$ cat src/rtl/bus_arbiter.sv
// Two-manager round-robin arbiter in front of one shared subordinate.
// Each manager owns a one-deep pending buffer; WAIT aborts on timeout.
module bus_arbiter #(
  parameter int unsigned TIMEOUT_CYCLES = 16
) (
  input  logic        clock,
  input  logic        reset,
  input  logic [31:0] m0_rw_address,
  input  logic        m0_read_request,
  input  logic        m0_write_request,
  input  logic [31:0] m0_write_data,
  input  logic [3:0]  m0_write_strobe,
  output logic [31:0] m0_read_data,
  output logic        m0_read_response,
  output logic        m0_write_response,
  input  logic [31:0] m1_rw_address,
  input  logic        m1_read_request,
  input  logic        m1_write_request,
  input  logic [31:0] m1_write_data,
  input  logic [3:0]  m1_write_strobe,
  output logic [31:0] m1_read_data,
  output logic        m1_read_response,
  output logic        m1_write_response,
  output logic [31:0] s_rw_address,
  output logic [31:0] s_write_data,
  output logic [3:0]  s_write_strobe,
  output logic        s_read_request,
  output logic        s_write_request,
  input  logic [31:0] s_read_data,
  input  logic        s_read_response,
  input  logic        s_write_response,
  output logic        busy,
  output logic        timeout_error
);

  localparam logic [1:0] IDLE  = 2'd0;
  localparam logic [1:0] ISSUE = 2'd1;
  localparam logic [1:0] WAIT  = 2'd2;

  localparam logic [8:0] TMO = 9'(TIMEOUT_CYCLES);

  logic [1:0]  state;
  logic [7:0]  count;
  logic        owner;
  logic        last_grant;
  logic        s_is_read;

  logic [1:0]  req_rd;
  logic [1:0]  req_wr;
  logic [31:0] req_addr [2];
  logic [31:0] req_data [2];
  logic [3:0]  req_strb [2];

  logic [1:0]  buf_valid;
  logic [1:0]  buf_read;
  logic [31:0] buf_addr [2];
  logic [31:0] buf_data [2];
  logic [3:0]  buf_strb [2];

  logic [1:0]  grant;
  logic        sel;
  logic        hit;
  logic        expire;

  logic [1:0]  rd_rsp;
  logic [1:0]  wr_rsp;
  logic [31:0] rd_data [2];

  assign req_rd      = {m1_read_request, m0_read_request};
  assign req_wr      = {m1_write_request, m0_write_request};
  assign req_addr[0] = m0_rw_address;
  assign req_addr[1] = m1_rw_address;
  assign req_data[0] = m0_write_data;
  assign req_data[1] = m1_write_data;
  assign req_strb[0] = m0_write_strobe;
  assign req_strb[1] = m1_write_strobe;

  // Tie goes to the manager that did not complete last.
  assign grant[0] = (state == IDLE) && buf_valid[0]
                  && (!buf_valid[1] || last_grant);
  assign grant[1] = (state == IDLE) && buf_valid[1]
                  && (!buf_valid[0] || !last_grant);
  assign sel = grant[1];

  assign hit = s_is_read ? s_read_response
                         : s_write_response;
  assign expire = !hit
               && (({1'b0, count} + 9'd1) == TMO);

  always_ff @(posedge clock or negedge reset) begin
    if (!reset) begin
      for (int i = 0; i < 2; i++) begin
        buf_valid[i] <= 1'b0;
        buf_read[i]  <= 1'b0;
        buf_addr[i]  <= 32'h0;
        buf_data[i]  <= 32'h0;
        buf_strb[i]  <= 4'h0;
      end
    end else begin
      for (int i = 0; i < 2; i++) begin
        if (grant[i]) begin
          buf_valid[i] <= 1'b0;
        end else if (!buf_valid[i]
                     && (req_rd[i] || req_wr[i])) begin
          buf_valid[i] <= 1'b1;
          buf_read[i]  <= req_rd[i];
          buf_addr[i]  <= req_addr[i];
          buf_data[i]  <= req_data[i];
          buf_strb[i]  <= req_strb[i];
        end
      end
    end
  end

  always_ff @(posedge clock or negedge reset) begin
    if (!reset) begin
      state         <= IDLE;
      count         <= 8'd0;
      owner         <= 1'b0;
      last_grant    <= 1'b1;
      s_is_read     <= 1'b0;
      s_rw_address  <= 32'h0;
      s_write_data  <= 32'h0;
      s_write_strobe <= 4'h0;
      rd_rsp        <= 2'b00;
      wr_rsp        <= 2'b00;
      rd_data[0]    <= 32'h0;
      rd_data[1]    <= 32'h0;
      timeout_error <= 1'b0;
    end else begin
      rd_rsp        <= 2'b00;
      wr_rsp        <= 2'b00;
      timeout_error <= 1'b0;
      unique case (state)
        IDLE: begin
          if (|grant) begin
            owner          <= sel;
            s_is_read      <= buf_read[sel];
            s_rw_address   <= buf_addr[sel];
            s_write_data   <= buf_data[sel];
            s_write_strobe <= buf_strb[sel];
            state          <= ISSUE;
          end
        end
        ISSUE: begin
          count <= 8'd0;
          state <= WAIT;
        end
        WAIT: begin
          if (hit || expire) begin
            if (s_is_read) begin
              rd_rsp[owner]  <= 1'b1;
              rd_data[owner] <= hit ? s_read_data
                                    : 32'h0;
            end else begin
              wr_rsp[owner] <= 1'b1;
            end
            timeout_error <= expire;
            last_grant    <= owner;
            state         <= IDLE;
          end else begin
            count <= count + 8'd1;
          end
        end
        default: state <= IDLE;
      endcase
    end
  end

  assign s_read_request  = (state == ISSUE) && s_is_read;
  assign s_write_request = (state == ISSUE) && !s_is_read;
  assign busy            = (state != IDLE);

  assign m0_read_response  = rd_rsp[0];
  assign m1_read_response  = rd_rsp[1];
  assign m0_write_response = wr_rsp[0];
  assign m1_write_response = wr_rsp[1];
  assign m0_read_data      = rd_data[0];
  assign m1_read_data      = rd_data[1];

endmodule

$ cat config.mk
export PLATFORM = ihp-sg13g2
export DESIGN_NAME = bus_arbiter
export DESIGN_NICKNAME = d
export VERILOG_FILES = /design/src/rtl/bus_arbiter.sv
export SDC_FILE = /design/constraint.sdc
export NUM_CORES = 1
export LEC_CHECK = 0
export BUFFER_PORTS_ARGS = -buffer_cell sg13g2_buf_2
export CAP_MARGIN = 20
export CORE_MARGIN = 20
export CORE_UTILIZATION = 40
export DETAILED_ROUTE_END_ITERATION = 7
export PLACE_DENSITY_LB_ADDON = 0.05
export SYNTH_ARGS = -nofsm -noshare
export SYNTH_HDL_FRONTEND = slang
export SYNTH_SLANG_ARGS = --single-unit
$ cat constraint.sdc
create_clock -name clock -period 1.8 [get_ports clock]
set_input_delay 0.09 -clock clock [delete_from_list [all_inputs] [get_ports clock]]
set_output_delay 0.09 -clock clock [all_outputs]
set_load 0.02 [all_outputs]
# [Word-level counts from Yosys, hierarchy flattened]
# Index checks and enable logic that the tools add are counted.
[totals] ff_bits=290 output_inout_bits=140 wordCells=110
[classes] n_addsub=2 n_lt_le_gt_ge=6 n_eq_ne=6 mux=35 n_bitwise=4 reduce_logical=34
[op_table] op="$mux 32" count=8
[op_table] op="$bwmux 64" count=1
[op_table] op="$demux 32 s1" count=1
[op_table] op="$mux 2" count=8
[op_table] op="$pmux 8 s2" count=1
[op_table] op="$mux 4" count=3
[op_table] op="$reduce_and 2->1" count=6
[op_table] op="$logic_and 1x1->1" count=11
[op_table] op="$mux 1" count=10
[op_table] op="$add 8x1->9 const B" count=1
[op_table] op="$eq 9x5->1 const B" count=1
[op_table] op="$add 8x1->8 const B" count=1
[op_table] op="$mux 8" count=1
[op_table] op="$reduce_bool 2->1" count=4
[op_table] op="$pmux 2 s3" count=1
[op_table] op="$logic_not 1->1" count=5
[op_table] op="$logic_or 1x1->1" count=5
[op_table] op="$ge 2x2->1 const B" count=2
[op_table] op="$lt 1x2->1 const B" count=2
[op_table] op="$ne 2x2->1 const B" count=2
[op_table] op="$not 1->2" count=2
[op_table] op="$reduce_and 3->1" count=1
[op_table] op="$eq 2x1->1 const B" count=1
[op_table] op="$eq 2x2->1 const B" count=1
[op_table] op="other kinds (7)" count=8

# [Longest topological paths before layout]
# Gate-level depths: netlist of run 1.
[logic_depth] word_depth=7 mapped_depth=8

# [Worst setup path after synthesis of run 1]
# Ideal clock, no wire load.
[synth_timing] kind="reg2reg" start="register state[1]" end="register s_rw_address[0]" setup_ps=122 arrival_time_ps=923 setup_slack_ps=755 stages_incl_launch_ff=8 synth_period_minus_slack_ps=1045 cell_sequence="dfrbpq_1 buf_8 nor2_2 nand3_1 buf_8 buf_16 mux2_1 mux2_1"
[synth_via] elab_chain_cells=7
[synth_lines] element="from (decl)" line_no="42" rtl="logic [1:0] state;"
[synth_lines] element="from (signal assigned)" line_no="117" rtl="state <= IDLE;"
[synth_lines] element="from (signal assigned)" line_no="142" rtl="state <= ISSUE;"
[synth_lines] element="from (signal assigned)" line_no="147" rtl="state <= WAIT;"
[synth_lines] element="$logic_not 2->1 *" line_no="79, 81, 134"
[synth_lines] element="$logic_and 1x1->1" line_no="81" rtl="assign grant[1] = (state == IDLE) && buf_valid[1]"
[synth_lines] element="$logic_and 1x1->1" line_no="82" rtl="&& (!buf_valid[0] || !last_grant);"
[synth_lines] element="$not 1->2 (implied by the code)" line_no="139" rtl="s_rw_address <= buf_addr[sel];"
[synth_lines] element="$mux 32 (implied by the code) (3 in series)" line_no="139"
[synth_lines] element="to (signal assigned)" line_no="139"
[synth_lines] element="to (decl)" line_no="24" rtl="output logic [31:0] s_rw_address,"
# Mark *: on every way between the ends. The rest lies on a longest branch, timed or not. The select of a mux whose other input is x is not followed.
# A chain may end at the register's enable or synchronous reset.

# [Worst setup path in the final report of run 1]
[layout_timing] start="register s_is_read" end="register rd_data, in the netlist m1_read_data[31]"
[layout_via] elab_chain_cells=5
[layout_lines] element="from (decl)" line_no="46" rtl="logic s_is_read;"
[layout_lines] element="from (signal assigned)" line_no="138" rtl="s_is_read <= buf_read[sel];"
[layout_lines] element="$mux 1" line_no="85" rtl="assign hit = s_is_read ? s_read_response"
[layout_lines] element="$logic_not 1->1" line_no="87" rtl="assign expire = !hit"
[layout_lines] element="$logic_and 1x1->1" line_no="88" rtl="&& (({1'b0, count} + 9'd1) == TMO);"
[layout_lines] element="$logic_or 1x1->1" line_no="150" rtl="if (hit || expire) begin"
[layout_lines] element="$reduce_and 3->1 (no source line)"
[layout_lines] element="to (signal, indexed assignment)" line_no="153" rtl="rd_data[owner] <= hit ? s_read_data"
[layout_lines] element="to (decl)" line_no="67" rtl="logic [31:0] rd_data [2];"
# Several ways; a longest one is shown, not always the timed one.

==> run_results.csv, run 1 <==
group,metric,value,unit
clock_network,cts_hold_buf,169,
min_path,hp-class,"in -> reg",
placed_design,dpl.hpwl,38600,um
routing,drcViolationCount,0,
timing,final-setup-viol-count,0,
timing,max_freq,686,MHz
critical_path,startpoint_type,"flip-flop",
logic_synthesis,syn_area,22500,sq um
power_and_ir_drop,p_comb_share,27.9,%
power_and_ir_drop,finalPower,27500,uW
finish,fillers,2801,
power_and_ir_drop,seq_power_share,51.9,%
placed_design,gp_congestion,0.593,
clock_network,clkLatencyLatePin,0.31,ns
floorplanning,start_util,40.6,%
critical_path,critPathArrivalTime,1.63,ns
clock_network,cts_setup_buffers,0,
timing,period_share,81.0,%
global_routing,antenna_found_initial,0,
timing,drv_fanout,0,
timing,tns,0,ns
logic_synthesis,synth_top_area_cell,"dfrbpq_1",
flow_run,max_cap_violations,0,
clock_network,cts_tree,"built",
clock_network,clk_pin_slew_worst_paths,0.03,ns
floorplanning,rows,62,
status,outcome,"finished, final reports clean",
logic_synthesis,ys_seq_area_share,63.0,%
timing,finalHoldViolations,0,
global_routing,first_global_vias,9773,
global_routing,grt_pass1_wl,73300,um
logic_synthesis,synth-seq-cells,290,
critical_path,setup.worst_path.class,"reg -> reg",
floorplanning,die_w,277,um
finish,final_common_cell,"buf_2",
power_and_ir_drop,switchingPower,6460,uW
placed_design,port_buffers,315,
timing,slew_headroom,87.5,%
timing,fin_crit,1.46,ns
finish,final_cell_mix,"332 x buf_2, 290 x dfrbpq_1, 278 x mux2_1, 169 x dlygate4sd3_1",
floorplanning,io_pins,316,
floorplanning,coreArea,55600,sq um
finish,fin_cells,1519,
logic_synthesis,yosys-top-cells-area,"dfrbpq_1 63%, mux2_1 22%, o21ai_1 5.5%, nand2_1 1.5%, buf_16 1.4%",
finish,drive_gt1_share,25.9,%
power_and_ir_drop,swShare,23.5,%
power_and_ir_drop,pwr-share-clk,20.1,%
power_and_ir_drop,p_int,21100,uW
logic_synthesis,synth.top_cell.area_share,63.0,%
routing,antenna_left,0,
critical_path,r2r_slack,0.34,ns
finish,areaGrowthSynthToFinish,35.2,%
floorplanning,num_tap_cells,0,
timing,fin_worst_skew,0.00634,ns
timing,rsz0062_at_grt,"no",
floorplanning,die_y,277,um
power_and_ir_drop,ir_worst_vdd,9.51,mV
placed_design,placed_cells,1300,
routing,wirelength,49900,um
clock_network,cts_num_sinks,290,
critical_path,crit_fanout,8,
clock_network,cts.path.max_buffers,3,
power_and_ir_drop,p_per_area,903,nW/um^2
critical_path,critPathCaptureType,"flip-flop",
routing,vias,8742,
power_and_ir_drop,leakage,1.86,uW
logic_synthesis,syn_inst,893,
timing,slew_viol_final,0,
routing,drt-pass1-iter-count,4,
routing,routedWlPerCell,32.9,um
global_routing,grt_use_total,8.30,%
finish,nNetsFinal,1693,
logic_synthesis,syn-num-nets,1069,
logic_synthesis,syn_area_per_cell,25.2,sq um
clock_network,postCtsResizedCells,0,
routing,viasPerCell,5.76,
timing,worstMarginPinSlew,0.314,ns
clock_network,cts.htree.levels,3,
clock_network,cts_buffers,46,
floorplanning,die_area,77000,sq um
routing,initialDrtViolationCount,281,
global_routing,overflow,0,
global_routing,grt_max_degree,9,
clock_network,cts-root-buf,"buf_8",
logic_synthesis,post_synth_num_cell_types,28,
critical_path,worstPathRequired,1.97,ns
logic_synthesis,ys.warnings.count,1,
finish,antenna_cells,0,
-- cell usage after synthesis --
master      n
a21o_1      3
and2_1      2
mux2_1    278
nor2_2      1
nor4_1      4
buf_8      11
nand4_1     1
and3_1      1
buf_1      20
or2_1       2
and4_1      1
or3_1       2
nand3_1     4
a21oi_1     7
nor2b_1     3
nand3b_1    1
nor4_2      3
a22oi_1     2
buf_16      7
buf_2      26
inv_1       9
dfrbpq_1  290
o21ai_1   137
buf_4       5
nand2_1    47
nand2b_1    5
nor2_1     13
nor3_1      8
-- final cells by class --
class                   count  area (sq um)  share of cell area (%)
repair buffers            645          6890                    22.6
clock buffers              50          2070                    6.80
multi-input cells         525          7260                    23.8
flip-flops and latches    290         14200                    46.6
inverters                   9          49.0                   0.161
-- logic make-up (layout without fill, tap and decap cells) --
group | count (synthesis) | count (layout) | synth area share [%]
flops | 290 | 290 | 63.0
buf+inv | 78 | 704 | 4.79
simple gates | 98 | 98 | 3.77
compound gates | 149 | 149 | 6.06
mux | 278 | 278 | 22.4
-- stage by stage --
| stage | utilization [%] | hold slack [ns] | instance area (sq um) | setup slack (ns) |
|---|---|---|---|---|
| 4_1_cts | 54.9 | 0.00286 | 30500 | 0.346 |
| 3_5_place_dp | 46.2 | 0.264 | 25700 | 0.353 |
| 5_1_grt | 54.9 | 0.00407 | 30500 | 0.196 |
| 3_3_place_gp | 46.2 | 0.260 | 25700 | 0.411 |
| 6_report | 54.9 | 0.0439 | 30500 | 0.341 |
| 2_1_floorplan | - | 0.187 | 22500 | 0.755 |
-- power groups by stage --
stage | Combinational, uW | Clock [uW] | Sequential (uW)
after floorplan | 4900 | 0 | 14700
after global placement | 7460 | 0 | 14400
after detailed placement | 7550 | 0 | 14400
after CTS | 7770 | 5610 | 14300
after global routing | 8310 | 5830 | 14600
final | 7690 | 5540 | 14300
-- final timing paths --
check | start | end | depth (start not counted)
min reg2reg | owner$_DFFE_PN0P_ | wr_rsp[0]$_DFF_PN0_ | 1
max reg2reg | s_is_read$_DFFE_PN0P_ | m1_read_data[31]$_DFFE_PN0P_ | 6
min | s_read_data[20] | m1_read_data[20]$_DFFE_PN0P_ | 3
max in group asynchronous | reset | buf_addr[61]$_DFFE_PN0P_ | 4
min in group asynchronous | reset | s_rw_address[15]$_DFFE_PN0P_ | 2
max | s_is_read$_DFFE_PN0P_ | m1_read_data[31]$_DFFE_PN0P_ | 6
-- critical path, stage by stage (launching register included) --
cell and delay [ns]:
dfrbpq_1 0.26, mux2_1 0.24, a21oi_1 0.22, buf_1 0.24
buf_1 0.20, o21ai_1 0.10, o21ai_1 0.05
-- per-layer routing --
layer | wire, um | global-route usage, % | share of wire, %
Metal5 | 0 | 0 | 0
Metal4 | 287 | 0.0393 | 0.57
Metal3 | 24800 | 14.8 | 50
Metal2 | 24900 | 18.7 | 50
-- state kept, by name, indices dropped and copies added, names as in the netlist, 4 cells and up --
name	cells
m0_read_data	32
s_rw_address	32
s_write_strobe	4
buf_data	64
m1_read_data	32
buf_strb	8
buf_addr	64
s_write_data	32
count	8
No activity file was read; power rests on OpenSTA's default activity.
==> run 2: changes to the inputs <==
==> constraint.sdc (replaced) <==
create_clock -name clock -period 1.2 [get_ports clock]
set_input_delay 0.06 -clock clock [delete_from_list [all_inputs] [get_ports clock]]
set_output_delay 0.06 -clock clock [all_outputs]
set_load 0.02 [all_outputs]
==> run 2 against run 1 <==
Via count decreased by 1.0%. Sequential cell count unchanged. Critical path depth increased by 1. Sequential share of layout area decreased by 0.60 points. Routed wire length increased by 1.0%. Register-to-register slack got worse by 0.26 ns. Power increased by 51%. Cell count increased by 0.13%. Setup slack got worse by 0.26 ns. Clock power increased by 51%. Cell area increased by 1.3%.
==> run_results.csv, run 2 (synthesis results as in run 1) <==
group,metric,value,unit
status,outcome,"finished, final reports clean",
floorplanning,num_tap_cells,0,
timing,fin_crit,1.12,ns
timing,drv_fanout,0,
timing,slew_headroom,89.7,%
finish,final_common_cell,"buf_2",
timing,max_freq,891,MHz
critical_path,path_cells,"nand2_1 > nand3_1 > buf_4 > buf_4 > buf_4 > mux2_1 > mux2_1",
clock_network,cts_buffers,46,
global_routing,grt_max_degree,9,
timing,final-setup-viol-count,0,
floorplanning,die_w,277,um
finish,final_cell_mix,"361 x buf_2, 289 x dfrbpq_1, 278 x mux2_1, 171 x dlygate4sd3_1, 137 x o21ai_1",
clock_network,cts_num_sinks,290,
critical_path,crit_path_top_delay_cell,"dfrbpq_1",
clock_network,clk_pin_slew_worst_paths,0.03,ns
critical_path,crit_cells,7,
clock_network,cts-root-buf,"buf_8",
global_routing,antenna_found_initial,0,
finish,final_util,55.6,%
critical_path,path_buf_inv,3,
critical_path,r2r_slack,0.08,ns
routing,drt-pass1-iter-count,4,
clock_network,cts_tree,"built",
timing,finalHoldViolations,0,
critical_path,cpMostUsedCell,"buf_4",
clock_network,cts.htree.levels,3,
placed_design,dpl.hpwl,38700,um
critical_path,setup.worst_path.class,"reg -> reg",
floorplanning,io_pins,316,
global_routing,overflow,0,
critical_path,worstRegToRegCells,7,
critical_path,crit_fanout,7,
timing,whs,0.0294,ns
critical_path,slowest_delay,0.20,ns
critical_path,startpoint_type,"flip-flop",
global_routing,first_global_vias,9879,
min_path,hp-class,"in -> async",
routing,viasPerCell,5.69,
critical_path,critPathArrivalTime,1.31,ns
timing,rsz0062_at_grt,"yes",
power_and_ir_drop,p_per_area,1350,nW/um^2
timing,worstMarginPinSlew,0.257,ns
power_and_ir_drop,ir_worst_vdd,35.1,mV
floorplanning,die_area,77000,sq um
clock_network,clkLatencyLatePin,0.31,ns
finish,reg_top3,"buf_addr x64, buf_data x64",
timing,fin_worst_skew,0.00793,ns
finish,multiInputGateArea,7260,sq um
finish,antenna_cells,0,
floorplanning,start_util,40.6,%
placed_design,gp_congestion,0.595,
routing,routedWlPerCell,33.2,um
floorplanning,coreArea,55600,sq um
global_routing,grt_pass1_wl,74400,um
routing,vias,8652,
routing,antenna_left,0,
routing,initialDrtViolationCount,261,
routing,drcViolationCount,0,
floorplanning,rows,62,
flow_run,max_cap_violations,0,
global_routing,grt_use_total,8.40,%
routing,wirelength,50400,um
finish,drive_gt1_share,29.8,%
finish,fillers,2784,
critical_path,worstPathRequired,1.38,ns
finish,areaGrowthSynthToFinish,37.0,%
finish,nNetsFinal,1695,
critical_path,critPathTopFamily,"buffers and inverters",
critical_path,critPathCaptureType,"flip-flop",
floorplanning,die_y,277,um
timing,period_share,93.6,%
finish,register_area,14200,sq um
clock_network,cts.path.max_buffers,3,
power_and_ir_drop,leakage,1.84,uW
placed_design,port_buffers,315,
timing,slew_viol_final,0,
[run 2: cell count changes in the layout (fill, tap and decap cells not counted), sizes merged]
cell,delta
dlygate4sd3,+2
[run 2: stage by stage]
step	setup slack [ns]	setup TNS, ns	area (sq um)	power [uW]	std cells
2_1_floorplan	0.155	0	22500	29400	893
3_3_place_gp	0.0359	0	26000	33200	1299
3_5_place_dp	-0.0407	-0.265	26000	33200	1300
4_1_cts	0.0140	0	30900	42000	1521
5_1_grt	-0.0153	-0.0284	30900	43500	1521
6_report	0.0773	0	30900	41700	1521
[run 2: layout make-up]
| cell class | count | area share, % |
|---|---|---|
| repair buffers | 647 | 23.6 |
| inverters | 9 | 0.164 |
| clock buffers | 50 | 6.71 |
| flip-flops and latches | 290 | 46.0 |
| multi-input cells | 525 | 23.5 |
[run 2: per-layer routing]
metal / vias to the layer above / GRT usage [%] / routed length (um)
Metal2: 3938 / 18.8 / 25200
Metal1: 4662 / - / -
Metal3: 52 / 15.0 / 24900
Metal5: - / 0 / 0
Metal4: 0 / 0.0841 / 363
[run 2: final timing paths]
kind                                                endpoint                     start
worst max register to register  s_rw_address[21]$_DFFE_PN0P_  buf_valid[1]$_DFFE_PN0P_
min in group clock               m1_read_data[0]$_DFFE_PN0P_           s_read_response
worst max-delay path            s_rw_address[21]$_DFFE_PN0P_  buf_valid[1]$_DFFE_PN0P_
worst min-delay path                buf_data[44]$_DFFE_PN0P_                     reset
worst min register to register           wr_rsp[0]$_DFF_PN0_         owner$_DFFE_PN0P_
max in group asynchronous            buf_strb[3]$_DFFE_PN0P_                     reset
[run 2: timing repair]
item,CTS,global route
setup endpoints to repair,8,28
pin swaps,0,3
resized for setup,2,6
endpoints found under the hold margin,203,0
setup buffers,0,0
hold buffers,171,0
[run 2: power breakdown]
group,internal [uW],switching (uW)
sequential,19700,1770
clock,5490,2840
combinational,6750,5170
==> run 3: changes to the inputs <==
--- a/config.mk
+++ b/config.mk
@@ -5,6 +5,7 @@
 export SDC_FILE = /design/constraint.sdc
 export NUM_CORES = 1
 export LEC_CHECK = 0
+export ABC_AREA = 1
 export BUFFER_PORTS_ARGS = -buffer_cell sg13g2_buf_2
 export CAP_MARGIN = 20
 export CORE_MARGIN = 20
==> run 3 against run 2 <==
The run now ends with setup timing unresolved. First-iteration DRC count rose by 88%. Setup slack got worse by 0.30 ns. Global-route usage grew 0.71 points. Utilization increased by 3.8 points. Sequential share of layout area decreased by 3.0 points. Routed wire length is 9.4% higher. Largest power group unchanged. Cell area increased by 7.0%. Clock-buffer cell count stayed put.
==> run_results.csv, run 3 <==
group,metric,value,unit
min_path,min-delay-start,"s_read_data[31]",
finish,fin_area,33100,sq um
clock_network,cts.htree.levels,3,
routing,viasPerCell,5.56,
finish,final_util,59.4,%
placed_design,place_area,27400,sq um
critical_path,critPathCaptureType,"flip-flop",
placed_design,gp_congestion,0.553,
timing,slew_headroom,89.8,%
placed_design,dpl.hpwl,42000,um
logic_synthesis,ys.flop_type,"dfrbpq_1",
routing,initialDrtViolationCount,491,
logic_synthesis,synth.area.mux_share,8.02,%
timing,period_share,119,%
routing,drcViolationCount,0,
status,outcome,"complete, but fails checks",
finish,nNetsFinal,2051,
finish,final_common_cell,"buf_2",
floorplanning,die_y,278,um
global_routing,grt_max_degree,9,
finish,fin_cells,1877,
logic_synthesis,post_synth_num_cell_types,22,
logic_synthesis,ys.warnings.count,1,
floorplanning,die_area,77200,sq um
placed_design,placed_cells,1641,
critical_path,path_cells,"nand2_2 > nor3_2 > buf_1 > nand4_1 > a21oi_1 > nand2_2 > buf_1 > a21oi_2 > buf_8 > buf_16 > nand4_1 > nand2_1",
min_path,min_path_cells,4,
routing,vias,10400,
placed_design,pre_cts_ws,-0.306,ns
global_routing,first_global_vias,11400,
clock_network,cts_tree,"built",
critical_path,r2r-start,"count[0]$_DFFE_PN0P_",
logic_synthesis,synth-seq-cells,290,
clock_network,cts-root-buf,"buf_8",
flow_run,max_cap_violations,0,
critical_path,worstPathRequired,1.38,ns
finish,reg_top3,"buf_addr x64, buf_data x64",
global_routing,overflow,0,
critical_path,r2r_slack,-0.23,ns
floorplanning,start_util,40.6,%
logic_synthesis,syn_area,22600,sq um
critical_path,slowest_delay,0.19,ns
logic_synthesis,synth_comb_area_leader,"simple AND/OR/NAND/NOR gates",
placed_design,port_buffers,315,
clock_network,clk_pin_slew_worst_paths,0.03,ns
logic_synthesis,synth-simple-area-share,13.6,%
logic_synthesis,syn-num-nets,1353,
timing,fin_worst_skew,0.00756,ns
critical_path,worstRegToRegCells,12,
power_and_ir_drop,leakage,1.72,uW
floorplanning,io_pins,316,
routing,drt-pass1-iter-count,4,
clock_network,cts_buffers,46,
global_routing,grt_pass1_wl,81700,um
critical_path,crit_path_top_delay_cell,"dfrbpq_2",
finish,areaGrowthSynthToFinish,46.1,%
finish,fillers,2816,
power_and_ir_drop,ir_worst_vdd,16.3,mV
timing,fin_crit,1.43,ns
critical_path,reg2reg_to,"m0_read_data[2]$_DFFE_PN0P_",
finish,antenna_cells,0,
min_path,hold_end,"m1_read_data[31]$_DFFE_PN0P_",
routing,routedWlPerCell,29.4,um
timing,max_freq,701,MHz
routing,wirelength,55200,um
floorplanning,rows,62,
critical_path,crit_fanout,8,
finish,drive_gt1_share,30.6,%
timing,slew_viol_final,0,
logic_synthesis,synth.top_cell.area_share,62.8,%
floorplanning,coreArea,55700,sq um
clock_network,cts.path.max_buffers,3,
floorplanning,num_tap_cells,0,
logic_synthesis,syn_area_per_cell,19.2,sq um
logic_synthesis,synth-compound-area-share,9.60,%
logic_synthesis,synth_top_area_cell,"dfrbpq_1",
clock_network,clkLatencyLatePin,0.30,ns
status,violations,"setup timing",
timing,finalHoldViolations,0,
timing,worstMarginPinSlew,0.255,ns
critical_path,critPathArrivalTime,1.61,ns
finish,final_cell_mix,"354 x buf_2, 287 x dfrbpq_1, 207 x o21ai_1, 169 x dlygate4sd3_1, 128 x buf_1",
logic_synthesis,synth.most_common_cell,"dfrbpq_1",
global_routing,antenna_found_initial,0,
logic_synthesis,yosys-top-cells-count,"290 x dfrbpq_1, 207 x o21ai_1, 105 x nand2_1, 100 x mux2_1, 98 x inv_1",
power_and_ir_drop,p_per_area,1310,nW/um^2
routing,antenna_left,0,
logic_synthesis,syn_inst,1177,
timing,whs,0.0387,ns
critical_path,startpoint_type,"flip-flop",
timing,drv_fanout,0,
global_routing,grt_use_total,9.11,%
logic_synthesis,yosys-top-cells-area,"dfrbpq_1 63%, o21ai_1 8.3%, mux2_1 8.0%, nand2_1 3.4%, nor2_1 3.0%",
timing,final-setup-viol-count,77,
floorplanning,die_w,278,um
critical_path,setup.worst_path.class,"reg -> reg",
timing,setup_slack,-0.227,ns
logic_synthesis,ys_seq_area_share,62.8,%
clock_network,cts_num_sinks,290,
min_path,hp-class,"in -> reg",
logic_synthesis,yosys.area_share.xor_xnor,0,%
timing,rsz0062_at_grt,"yes",
## run 3: changes by cell type in the layout (fill, tap and decap cells not counted), moves of 14 or more
cell and delta:
a21oi_1 +24, nand2_2 +72, buf_8 +32, nor2_1 +77, nand4_1 +35, inv_1 +87
nand3_1 +59, buf_1 +49, o21ai_1 +70, buf_16 +14, nor2b_1 +29, mux2_1 -178
## run 3: what timing repair did
| action | in CTS | in global routing |
|---|---|---|
| endpoints found under the hold margin | 180 | 1 |
| pin swaps | 31 | 20 |
| setup buffers | 16 | 7 |
| hold buffers | 168 | 1 |
| setup endpoints to repair | 133 | 147 |
| gates resized for setup | 61 | 34 |
## run 3: critical path: cells and delay by family (launching register included)
kind                   cells  cell delay (ns)
AND/OR/NAND/NOR            6             0.52
buffers and inverters      4             0.42
flip-flops                 1             0.19
AO/OA/AOI/OAI              2             0.18
## run 3: routing by layer
| metal | GRT usage [%] | vias up | wire (um) |
|---|---|---|---|
| Metal4 | 0.151 | 0 | 1020 |
| Metal1 | - | 5585 | - |
| Metal5 | 0 | - | 0 |
| Metal3 | 14.8 | 124 | 25300 |
| Metal2 | 22.2 | 4726 | 28900 |
## run 3: worst max-delay path by stage
stage | cells past startpoint | from | end | slack, ns
2_1_floorplan | 12 | count[0]$_DFFE_PN0P_ | m1_read_data[10]$_DFFE_PN0P_ | -0.11
3_3_place_gp | 13 | count[2]$_DFFE_PN0P_ | m1_read_data[28]$_DFFE_PN0P_ | -0.27
3_5_place_dp | 13 | count[2]$_DFFE_PN0P_ | m1_read_data[28]$_DFFE_PN0P_ | -0.31
4_1_cts | 13 | count[2]$_DFFE_PN0P_ | m1_read_data[25]$_DFFE_PN0P_ | -0.22
5_1_grt | 12 | count[2]$_DFFE_PN0P_ | m0_read_data[2]$_DFFE_PN0P_ | -0.35
6_report | 12 | count[0]$_DFFE_PN0P_ | m0_read_data[2]$_DFFE_PN0P_ | -0.23
## run 3: layout make-up
type | count | area (sq um) | area share [%]
flip-flops and latches | 290 | 14200 | 43.0
clock buffers | 50 | 2070 | 6.27
repair buffers | 735 | 8970 | 27.1
multi-input cells | 704 | 7260 | 22.0
inverters | 98 | 543 | 1.64
## run 3: cell families after synthesis
logic type / after synthesis
AOI/OAI and AO/OA: 239
buffers and inverters: 183
DFF: 290
muxes: 100
and+or+nand+nor: 365
## run 3: metrics by stage
| stage | TNS (ns) | power [uW] |
|---|---|---|
| detailed placement | -17.87 | 34200 |
| CTS | -14.93 | 43400 |
| global route | -24.39 | 45600 |
| finish | -14.02 | 43400 |
| floorplan | -5.65 | 28200 |
| global placement | -14.28 | 34200 |
## run 3: where the power goes
part           internal (uW)  switching (uW)  total (uW)
clock                   5500            2850        8350
combinational           6720            7190       13900
sequential             19500            1640       21200
total                  31800           11700       43400
